`config.mk`:
```
export PLATFORM = ihp-sg13g2
export DESIGN_NAME = wb_arbiter_flat
export DESIGN_NICKNAME = d
export VERILOG_FILES = /design/src/rtl/regs_pkg.sv /design/src/rtl/wb_arbiter_if.sv /design/src/rtl/wb_fifo.sv /design/src/rtl/wb_arbiter.sv /design/src/flat_wrapper.sv
export SDC_FILE = /design/constraint.sdc
export NUM_CORES = 1
export LEC_CHECK = 0
export ABC_AREA = 1
export BUFFER_PORTS_ARGS = -buffer_cell sg13g2_buf_2
export CELL_PAD_IN_SITES_DETAIL_PLACEMENT = 0
export CELL_PAD_IN_SITES_GLOBAL_PLACEMENT = 1
export CORE_UTILIZATION = 30
export CTS_CLUSTER_DIAMETER = 100
export CTS_CLUSTER_SIZE = 4
export DETAILED_ROUTE_END_ITERATION = 8
export PLACE_DENSITY_LB_ADDON = 0.1
export SLEW_MARGIN = 20
export SYNTH_ARGS = -nofsm -noshare
export SYNTH_HDL_FRONTEND = slang
export SYNTH_SLANG_ARGS = --single-unit
```
`constraint.sdc`:
```
create_clock -name i_clk -period 2.1 [get_ports i_clk]
set_input_delay 0.21 -clock i_clk [delete_from_list [all_inputs] [get_ports i_clk]]
set_output_delay 0.21 -clock i_clk [all_outputs]
set_load 0.01 [all_outputs]
```
`src/rtl/regs_pkg.sv`:
```
// Shared register-file definitions: default widths, register count and the
// writeback entry type carried through the deferred-result queue.
package regs_pkg;

   localparam int DEFAULT_DATA_WIDTH  = 32;
   localparam int DEFAULT_INDEX_WIDTH = 5;
   localparam int NUM_REGS            = 2 ** DEFAULT_INDEX_WIDTH;

   // One pending register-file write: destination register plus result.
   typedef struct packed {
      logic [DEFAULT_INDEX_WIDTH-1:0] index;
      logic [DEFAULT_DATA_WIDTH-1:0]  data;
   } wb_entry_t;

endpackage

```
`src/rtl/wb_arbiter_if.sv`:
```
// Producer-side and register-file-side signals of the writeback arbiter.
// The arbiter takes the slave view; producers and benches drive the master view.
interface wb_arbiter_if
   import regs_pkg::*;
#(
   parameter int DATA_WIDTH  = DEFAULT_DATA_WIDTH,
   parameter int INDEX_WIDTH = DEFAULT_INDEX_WIDTH,
   parameter int FIFO_DEPTH  = 2
);

   localparam int REG_COUNT   = 2 ** INDEX_WIDTH;
   localparam int COUNT_WIDTH = $clog2(FIFO_DEPTH) + 1;

   // ALU result stream, no backpressure
   logic                   i_alu_valid;
   logic [INDEX_WIDTH-1:0] i_alu_index;
   logic [DATA_WIDTH-1:0]  i_alu_data;

   // memory / mul-div result stream, valid/ready handshake
   logic                   i_mem_valid;
   logic                   o_mem_ready;
   logic [INDEX_WIDTH-1:0] i_mem_index;
   logic [DATA_WIDTH-1:0]  i_mem_data;

   // register-file write port and hazard information
   logic                   o_wr_enable;
   logic [INDEX_WIDTH-1:0] o_wr_index;
   logic [DATA_WIDTH-1:0]  o_wr_data;
   logic [REG_COUNT-1:0]   o_pending;
   logic [COUNT_WIDTH-1:0] o_count;

   modport master (
      output i_alu_valid, i_alu_index, i_alu_data,
      output i_mem_valid, i_mem_index, i_mem_data,
      input  o_mem_ready,
      input  o_wr_enable, o_wr_index, o_wr_data, o_pending, o_count
   );

   modport slave (
      input  i_alu_valid, i_alu_index, i_alu_data,
      input  i_mem_valid, i_mem_index, i_mem_data,
      output o_mem_ready,
      output o_wr_enable, o_wr_index, o_wr_data, o_pending, o_count
   );

endinterface

```
`src/rtl/wb_fifo.sv`:
```
// Small synchronous FIFO for deferred writeback entries. Besides the usual
// head/count/full/empty it exposes every slot and a per-slot valid vector so
// the owner can see which destinations are still in flight.
module wb_fifo
   import regs_pkg::*;
#(
   parameter int  DEPTH   = 2,
   parameter type entry_t = wb_entry_t
) (
   input  logic                       clk,
   input  logic                       rst_n,
   input  logic                       push,
   input  entry_t                     push_data,
   input  logic                       pop,
   output entry_t                     head,
   output logic [$clog2(DEPTH):0]     count,
   output logic                       full,
   output logic                       empty,
   output entry_t [DEPTH-1:0]         slots,
   output logic   [DEPTH-1:0]         slot_valid
);

   localparam int PTR_WIDTH   = $clog2(DEPTH);
   localparam int COUNT_WIDTH = PTR_WIDTH + 1;

   entry_t [DEPTH-1:0]     mem;
   logic [PTR_WIDTH-1:0]   wr_ptr;
   logic [PTR_WIDTH-1:0]   rd_ptr;
   logic [COUNT_WIDTH-1:0] count_q;
   logic [PTR_WIDTH-1:0]   offset;
   logic                   do_push;
   logic                   do_pop;

   assign full    = (count_q == COUNT_WIDTH'(DEPTH));
   assign empty   = (count_q == '0);
   assign do_push = push & ~full;
   assign do_pop  = pop & ~empty;

   assign head  = mem[rd_ptr];
   assign count = count_q;
   assign slots = mem;

   // Pointer and occupancy bookkeeping; pointers wrap naturally at DEPTH.
   // NOTE: state registers use <= so every flop samples pre-edge values; blocking here would chain updates within one edge.
   always_ff @(posedge clk or negedge rst_n) begin
      if (!rst_n) begin
         wr_ptr  <= '0;
         rd_ptr  <= '0;
         count_q <= '0;
      end else begin
         if (do_push) wr_ptr <= wr_ptr + 1'b1;
         if (do_pop)  rd_ptr <= rd_ptr + 1'b1;
         count_q <= count_q + COUNT_WIDTH'(do_push) - COUNT_WIDTH'(do_pop);
      end
   end

   // Entry storage, written at the tail on every accepted push.
   // NOTE: the array is deliberately not reset; slot_valid masks stale contents so nothing downstream can observe them.
   always_ff @(posedge clk) begin
      if (do_push) mem[wr_ptr] <= push_data;
   end

   // A slot is live when its distance from the head is below the occupancy.
   always_comb begin
      // NOTE: defaults before the loop keep every path assigned, so no latch is inferred.
      offset     = '0;
      slot_valid = '0;
      for (int i = 0; i < DEPTH; i++) begin
         offset        = PTR_WIDTH'(i) - rd_ptr;
         slot_valid[i] = ({1'b0, offset} < count_q);
      end
   end

endmodule

```
`src/rtl/wb_arbiter.sv`:
```
// Writeback arbiter in front of the integer register file. Merges the
// always-accepted ALU stream and the handshaked memory stream into one
// registered write per cycle, parking memory results in a small FIFO when the
// ALU owns the port, and reports which registers still have queued writes.
module wb_arbiter
   import regs_pkg::*;
#(
   parameter int DATA_WIDTH  = DEFAULT_DATA_WIDTH,
   parameter int INDEX_WIDTH = DEFAULT_INDEX_WIDTH,
   parameter int FIFO_DEPTH  = 2
) (
   input  logic        i_clk,
   input  logic        i_rst,
   wb_arbiter_if.slave bus
);

   localparam int REG_COUNT   = 2 ** INDEX_WIDTH;
   localparam int COUNT_WIDTH = $clog2(FIFO_DEPTH) + 1;

   typedef struct packed {
      logic [INDEX_WIDTH-1:0] index;
      logic [DATA_WIDTH-1:0]  data;
   } entry_t;

   entry_t                  mem_entry;
   entry_t                  head;
   entry_t [FIFO_DEPTH-1:0] slots;
   logic   [FIFO_DEPTH-1:0] slot_valid;
   logic [COUNT_WIDTH-1:0]  count;
   logic                    full;
   logic                    empty;

   logic                    mem_ready;
   logic                    alu_fire;
   logic                    mem_live;
   logic                    pop;
   logic                    bypass;
   logic                    push;

   logic                    wr_enable;
   logic [INDEX_WIDTH-1:0]  wr_index;
   logic [DATA_WIDTH-1:0]   wr_data;
   logic [REG_COUNT-1:0]    pending;

   // Ready looks only at registered occupancy: a full queue never accepts,
   // even if the head leaves this cycle.
   assign mem_ready = i_rst & ~full;

   // x0 writes are architecturally void, so such results never count as work.
   assign alu_fire = bus.i_alu_valid & (bus.i_alu_index != '0);
   assign mem_live = bus.i_mem_valid & mem_ready & (bus.i_mem_index != '0);

   // Priority: ALU, then queued memory results, then a direct memory bypass.
   assign pop    = ~alu_fire & ~empty;
   assign bypass = ~alu_fire & empty & mem_live;
   assign push   = mem_live & ~bypass;

   assign mem_entry.index = bus.i_mem_index;
   assign mem_entry.data  = bus.i_mem_data;

   wb_fifo #(
      .DEPTH   (FIFO_DEPTH),
      .entry_t (entry_t)
   ) u_fifo (
      .clk        (i_clk),
      .rst_n      (i_rst),
      .push       (push),
      .push_data  (mem_entry),
      .pop        (pop),
      .head       (head),
      .count      (count),
      .full       (full),
      .empty      (empty),
      .slots      (slots),
      .slot_valid (slot_valid)
   );

   // Registered write port; index/data hold their last value on idle cycles.
   always_ff @(posedge i_clk or negedge i_rst) begin
      if (!i_rst) begin
         wr_enable <= 1'b0;
         wr_index  <= '0;
         wr_data   <= '0;
      end else begin
         wr_enable <= alu_fire | pop | bypass;
         if (alu_fire) begin
            wr_index <= bus.i_alu_index;
            wr_data  <= bus.i_alu_data;
         end else if (pop) begin
            wr_index <= head.index;
            wr_data  <= head.data;
         end else if (bypass) begin
            wr_index <= bus.i_mem_index;
            wr_data  <= bus.i_mem_data;
         end
      end
   end

   // Destinations of every queued entry, for the issue-stage hazard check.
   always_comb begin
      pending = '0;
      for (int i = 0; i < FIFO_DEPTH; i++) begin
         if (slot_valid[i]) pending[slots[i].index] = 1'b1;
      end
   end

   assign bus.o_mem_ready = mem_ready;
   assign bus.o_wr_enable = wr_enable;
   assign bus.o_wr_index  = wr_index;
   assign bus.o_wr_data   = wr_data;
   assign bus.o_pending   = pending;
   assign bus.o_count     = count;

endmodule
```
`src/flat_wrapper.sv`:
```
// flat-port wrapper written by rule: the top's interface ports become plain ports
module wb_arbiter_flat import regs_pkg::*;
#(
   parameter int DATA_WIDTH  = DEFAULT_DATA_WIDTH,
   parameter int INDEX_WIDTH = DEFAULT_INDEX_WIDTH,
   parameter int FIFO_DEPTH  = 2
)
  (i_clk, i_rst, bus_i_alu_valid, bus_i_alu_index, bus_i_alu_data, bus_i_mem_valid, bus_i_mem_index, bus_i_mem_data, bus_o_mem_ready, bus_o_wr_enable, bus_o_wr_index, bus_o_wr_data, bus_o_pending, bus_o_count);
  wb_arbiter_if #(.DATA_WIDTH(DATA_WIDTH), .INDEX_WIDTH(INDEX_WIDTH), .FIFO_DEPTH(FIFO_DEPTH)) bus_i ();
  input  logic i_clk;
  input  logic i_rst;
  input wire logic [$bits(bus_i.i_alu_valid)-1:0] bus_i_alu_valid;
  input wire logic [$bits(bus_i.i_alu_index)-1:0] bus_i_alu_index;
  input wire logic [$bits(bus_i.i_alu_data)-1:0] bus_i_alu_data;
  input wire logic [$bits(bus_i.i_mem_valid)-1:0] bus_i_mem_valid;
  input wire logic [$bits(bus_i.i_mem_index)-1:0] bus_i_mem_index;
  input wire logic [$bits(bus_i.i_mem_data)-1:0] bus_i_mem_data;
  output wire logic [$bits(bus_i.o_mem_ready)-1:0] bus_o_mem_ready;
  output wire logic [$bits(bus_i.o_wr_enable)-1:0] bus_o_wr_enable;
  output wire logic [$bits(bus_i.o_wr_index)-1:0] bus_o_wr_index;
  output wire logic [$bits(bus_i.o_wr_data)-1:0] bus_o_wr_data;
  output wire logic [$bits(bus_i.o_pending)-1:0] bus_o_pending;
  output wire logic [$bits(bus_i.o_count)-1:0] bus_o_count;
  assign bus_i.i_alu_valid = bus_i_alu_valid;
  assign bus_i.i_alu_index = bus_i_alu_index;
  assign bus_i.i_alu_data = bus_i_alu_data;
  assign bus_i.i_mem_valid = bus_i_mem_valid;
  assign bus_i.i_mem_index = bus_i_mem_index;
  assign bus_i.i_mem_data = bus_i_mem_data;
  assign bus_o_mem_ready = bus_i.o_mem_ready;
  assign bus_o_wr_enable = bus_i.o_wr_enable;
  assign bus_o_wr_index = bus_i.o_wr_index;
  assign bus_o_wr_data = bus_i.o_wr_data;
  assign bus_o_pending = bus_i.o_pending;
  assign bus_o_count = bus_i.o_count;
  wb_arbiter #(.DATA_WIDTH(DATA_WIDTH), .INDEX_WIDTH(INDEX_WIDTH), .FIFO_DEPTH(FIFO_DEPTH)) u_core (.i_clk(i_clk), .i_rst(i_rst), .bus(bus_i));
endmodule
```
; ---- Word-level counts from Yosys, hierarchy flattened
; Index checks and enable logic that the tools add are counted.
[classes]
addsub = 6
order_cmp = 9
eq_ne = 1
muxes = 17
bitwise_logic = 17
n_reduce_logical = 7
[op_table]
columns = cell, count
row1 = two-way mux 32 bit, 5
row2 = two-way mux 37 bit, 3
row3 = bitwise mux 74 bit, 1
row4 = demux 37 bit (select 1 bit), 1
row5 = OR 32 bit, 1
row6 = two-way mux 5 bit, 3
row7 = "< comparator 5 x 6 -> 1 bit, second input constant", 2
row8 = AND 1 bit, 10
row9 = demux 1 bit (select 5 bit), 2
row10 = ">= comparator 5 x 1 -> 1 bit, second input constant", 2
row11 = nonzero test 5 bit, 2
row12 = < comparator 1 x 2 -> 1 bit, 2
row13 = "< comparator 1 x 2 -> 1 bit, second input constant", 2
row14 = NOT 1 bit, 4
row15 = logical AND 1 bit, 3
row16 = nonzero test 3 bit, 1
row17 = "adder 1 bit, second input constant", 2
row18 = adder 2 x 1 -> 2 bit, 1
row19 = "== test 2 bit, second input constant", 1
row20 = zero test 2 bit, 1
row21 = two-way mux 1 bit, 2
row22 = OR 1 bit, 2
row23 = "subtractor 1 bit, first input constant", 2
row24 = subtractor 2 x 1 -> 2 bit, 1
row25 = ">= comparator 1 bit, second input constant", 1
[totals]
regBits = 116
inputBits = 78
output_inout_bits = 73
wordCells = 67

; ---- Depth between registers and ports, before layout
[logic_depth]
word_depth = 11
ltp_mapped = 12

; ---- Cells and area by module
; Synthesis repeated with hierarchy kept, for this count alone.
[hier_totals]
cells_unflattened = 839
area_unflattened_um2 = 12045.8
[by_module_without_submodules]
columns = module, n_inst, cells_per_inst, area_per_inst_um2, seq_area_each_um2
row1 = wb_fifo, 1, 353, 6426.6, 3821.1
row2 = wb_arbiter, 1, 486, 5619.2, 1861.6

; ---- Worst setup path after synthesis
; No wires, ideal clock.
[synth_path]
path_type = register to register
start = reg u_core.u_fifo.count_q[0] (netlist: u_core.u_fifo.count[0])
end = reg u_core.u_fifo.mem (netlist bit u_core.u_fifo.slots[36])
setup_time_ns = 0.127
t_arrival_ns = 0.983
t_required_ns = 1.973
setup_slack_ns = 0.990
stages_incl_launch_ff = 12
path_buffers = 3
cell_sequence = dfrbpq_1 -> buf_4 -> nor2_2 -> nor3_2 -> nand2_2 -> inv_4 -> nand2_2 -> nor2_2 -> buf_8 -> buf_16 -> nand2_1 -> o21ai_1
[synth_between]
elab_chain_cells = 9
elab_cells_between_ends = 11
[synth_rtl]
columns = item, line
row1 = start: declaration, wb_fifo.sv:29  ; logic [COUNT_WIDTH-1:0] count_q;
row2 = start signal: assignment, wb_fifo.sv:53  ; count_q <= count_q + COUNT_WIDTH'(do_push) - COUNT_WIDTH'(do_pop);
row3 = == test 2 bit, wb_fifo.sv:34  ; assign full = (count_q == COUNT_WIDTH'(DEPTH));
row4 = NOT 1 bit, "wb_fifo.sv:36, wb_arbiter.sv:47"
row5 = AND 1 bit, wb_arbiter.sv:47  ; assign mem_ready = i_rst & ~full;
row6 = AND 1 bit (2 in series), wb_arbiter.sv:51  ; assign mem_live = bus.i_mem_valid & mem_ready & (bus.i_mem_index != '0);
row7 = AND 1 bit, wb_arbiter.sv:55  ; assign bypass = ~alu_fire & empty & mem_live;
row8 = NOT 1 bit, wb_arbiter.sv:56  ; assign push = mem_live & ~bypass;
row9 = AND 1 bit, wb_arbiter.sv:56
row10 = AND 1 bit *, wb_fifo.sv:36  ; assign do_push = push & ~full;
row11 = end signal: indexed assignment, wb_fifo.sv:60  ; if (do_push) mem[wr_ptr] <= push_data;
row12 = end: declaration, wb_fifo.sv:26  ; entry_t [DEPTH-1:0] mem;
; Mark *: on every way between the ends. The rest lies on a longest branch, timed or not.
; A chain may end at the register's enable or synchronous reset.

; ---- Final worst setup path
[layout_path]
start = reg u_core.u_fifo.count_q[0] (netlist: u_core.u_fifo.count[0])
end = out bus_o_pending[28]
[layout_between]
elab_chain_cells = 4
elab_cells_between_ends = 5
[layout_rtl]
columns = item, line
row1 = < comparator 1 x 2 -> 1 bit, wb_fifo.sv:70  ; slot_valid[i] = ({1'b0, offset} < count_q);
row2 = two-way mux 32 bit, wb_arbiter.sv:103  ; if (slot_valid[i]) pending[slots[i].index] = 1'b1;
row3 = OR 32 bit (no line), n/a
row4 = two-way mux 32 bit *, wb_arbiter.sv:103
row5 = end: declaration, flat_wrapper.sv:22  ; output wire logic [$bits(bus_i.o_pending)-1:0] bus_o_pending;
; Marks and branches as above.

==> flow_summary_export.csv <==
group,metric,value,unit
outcome,status,"complete, but fails checks",
outcome,violations,"fanout limit",
timing,hold_viol,0,
clock_tree,postCtsSetupBuffers,0,
timing,rsz0062_at_grt,"false",
power,combPwrFrac,26.3,%
setup_path,cp.arrival,1.57,ns
die,pin_count,151,
timing,slew_viol_final,0,
setup_path,start_kind,"flip-flop",
synthesis,avgSynthCellArea,13.8,µm²
run,cap_violations,0,
cells_and_area,utilization,39.5,%
cells_and_area,antenna_cells,0,
cells_and_area,nNetsFinal,1254,
global_routing,globalRouteOverflowTotal,0,
timing,tns,0,ns
timing,fin_skew,0.00447,ns
setup_path,critical_path_class,"reg2out",
placed_design,dp_hpwl,22700,µm
die,n_tap_cell,0,
clock_tree,cts_root_buf,"buf_8",
setup_path,cp_max_fo,8,
power,internal_power,7.81,mW
synthesis,synth_warnings,1,
die,core_area,39200,µm²
clock_tree,cts_buffers,49,
timing,max_freq,561,MHz
clock_tree,cts_tree,"done",
setup_path,required,1.89,ns
die,die_height,235,µm
clock_tree,clockBufferDepth,3,
synthesis,synth_top_area_share,47.5,%
global_routing,top_usage_layer,"Metal2",
synthesis,synth_seq_cells,116,
timing,drv_fanout,1,
global_routing,grt_pass1_wl,44700,µm
global_routing,grt_usage,7.12,%
synthesis,yosysSeqAreaShare,47.5,%
cells_and_area,layout_common_cells,"nand2_1 (222), buf_2 (164), inv_1 (122), dfrbpq_1 (116), o21ai_1 (109)",
power,switchingPower,3.01,mW
global_routing,grt_max_degree,17,
power,power_frac_seq,44.4,%
timing,setup_viol,0,
synthesis,synth_top_cells_by_area,"dfrbpq_1 (47%), nand2_1 (13%), o21ai_1 (8.3%)",
timing,tightest_slew,0.439,ns
timing,min_period,1.78,ns
hold_path,hp-class,"in2reg",
cells_and_area,fill_cells,2603,
drt,postRouteWirelength,29000,µm
power,pwr-share-clk,29.3,%
drt,ant_nets,0,
die,initial_core_util,30.6,%
drt,first_pass_iters,4,
synthesis,yosysTopAreaCell,"dfrbpq_1",
drt,vias,6046,
placed_design,port_buffers,150,
drt,detail_route.wl_per_cell,24.5,µm
drt,drt-initial-drc-count,153,
timing,period_share,84.9,%
clock_tree,cts.sinks,116,
placed_design,dp_slack,0.477,ns
timing,hold_slack,0.0287,ns
timing,max-slew-margin-rel,82.5,%
power,leakage,1550,nW
die,num_rows,52,
setup_path,end_kind,"output pin",
placed_design,gp_congestion,0.499,
global_routing,grtUsagemetal3,12.8,%
synthesis,ys_types,23,
synthesis,syn_area,12000,µm²
cells_and_area,mostFrequentLayoutCell,"nand2_1",
die,die_w,235,µm
power,swShare,27.9,%
clock_tree,clkLatencyLatePin,0.37,ns
clock_tree,cts_max_level,5,
global_routing,grtUsagemetal4,0,%
global_routing,grt_use_metal2,15.9,%
drt,vias_per_cell,5.10,
clock_tree,clk_pin_slew_worst_paths,0.02,ns
timing,fin_ws,0.318,ns
global_routing,first_global_vias,6615,
global_routing,antenna_found_initial,0,
die,dieArea,55100,µm²
power,ir_drop,11.3,mV
cells_and_area,syn2layout_area_growth,29.0,%
synthesis,syn_inst,869,
power,p_per_area,700,nW/µm²
drt,drc,0,
cells_and_area,drive_gt1_share,21.9,%
-- state kept, by name (all words and copies together) (netlist names) --
name                    count
u_core.u_fifo.rd_ptr        1
u_core.bus.o_wr_index       5
u_core.u_fifo.wr_ptr        1
u_core.u_fifo.slots        74
u_core.bus.o_wr_enable      1
u_core.bus.o_wr_data       32
u_core.u_fifo.count         2
-- Yosys cell counts, drive strengths merged --
library cell / number
nor3: 17
xnor2: 3
nor2b: 5
o21ai: 109
nand3: 12
inv: 113
buf: 50
tiehi: 1
a21oi: 94
nor2: 90
dfrbpq: 116
and2: 2
nand2: 257
-- what timing repair did --
item | CTS | global route
setup endpoints to repair | 0 | 0
gates resized for setup | 0 | 0
hold buffers | 8 | 6
hold endpoints to repair | 8 | 6
-- layout make-up --
class                   count  area [µm²]  area share [%]
repair buffers            233        2130            13.8
inverters                 113         628            4.06
clock buffers              49        1500            9.73
multi-input cells         589        4900            31.7
clock inverters            12        65.3           0.423
tie cells                  74         537            3.48
flip-flops and latches    116        5680            36.8
-- metal layers --
layer   vias up  wire, µm
Metal2     2651     14700
Metal5        -         0
Metal3       18     14200
Metal1     3377         -
Metal4        0       104
-- worst max-delay path, cell delays in order (launching register included) --
cell and delay [ns]:
dfrbpq_1 0.28, inv_1 0.09, o21ai_1 0.13, and2_1 0.14, nand2_1 0.26, o21ai_1 0.18
buf_2 0.12
-- path summary, 6_finish.rpt --
| kind | start | end | slack [ns] | cells past startpoint |
|---|---|---|---|---|
| max | u_core.u_fifo.count[0] | bus_o_pending[28] | 0.32 | 6 |
| min | bus_i_mem_data[20] | u_core.u_fifo.slots[20] | 0.03 | 3 |
| max reg2reg | u_core.u_fifo.count[0] | u_core.u_fifo.slots[64] | 0.64 | 10 |
| min reg2reg | u_core.bus.o_wr_data[4] | u_core.bus.o_wr_data[4] | 0.29 | 2 |
| max in group asynchronous | i_rst | u_core.bus.o_wr_data[26] | 1.30 | 4 |
| min in group asynchronous | i_rst | u_core.bus.o_wr_data[2] | 0.24 | 2 |
-- stage by stage --
stage	instance area [µm²]	power (mW)	std cells
after floorplan	12500	6.70	942
after global placement	13700	7.74	1111
after detailed placement	13700	7.73	1111
after CTS	15400	11.0	1180
after global routing	15500	11.5	1186
final	15500	10.8	1186
-- kinds of logic after synthesis --
| kind of cell | count (synthesis) | share of synthesized area (%) |
|---|---|---|
| buf+inv | 163 | 11.5 |
| xor+xnor | 3 | 0.364 |
| simple gates | 383 | 25.2 |
| other cells | 1 | 0.0606 |
| flops | 116 | 47.5 |
| compound gates | 203 | 15.4 |
-- power groups by stage --
| stage | registers, mW | clock network [mW] | logic (mW) |
|---|---|---|---|
| after floorplan | 4.78 | 0 | 1.93 |
| after global placement | 4.83 | 0 | 2.91 |
| after detailed placement | 4.84 | 0 | 2.89 |
| after CTS | 4.82 | 3.21 | 2.92 |
| after global routing | 4.89 | 3.34 | 3.29 |
| final | 4.81 | 3.17 | 2.84 |
(Power assumes the default switching activity.)
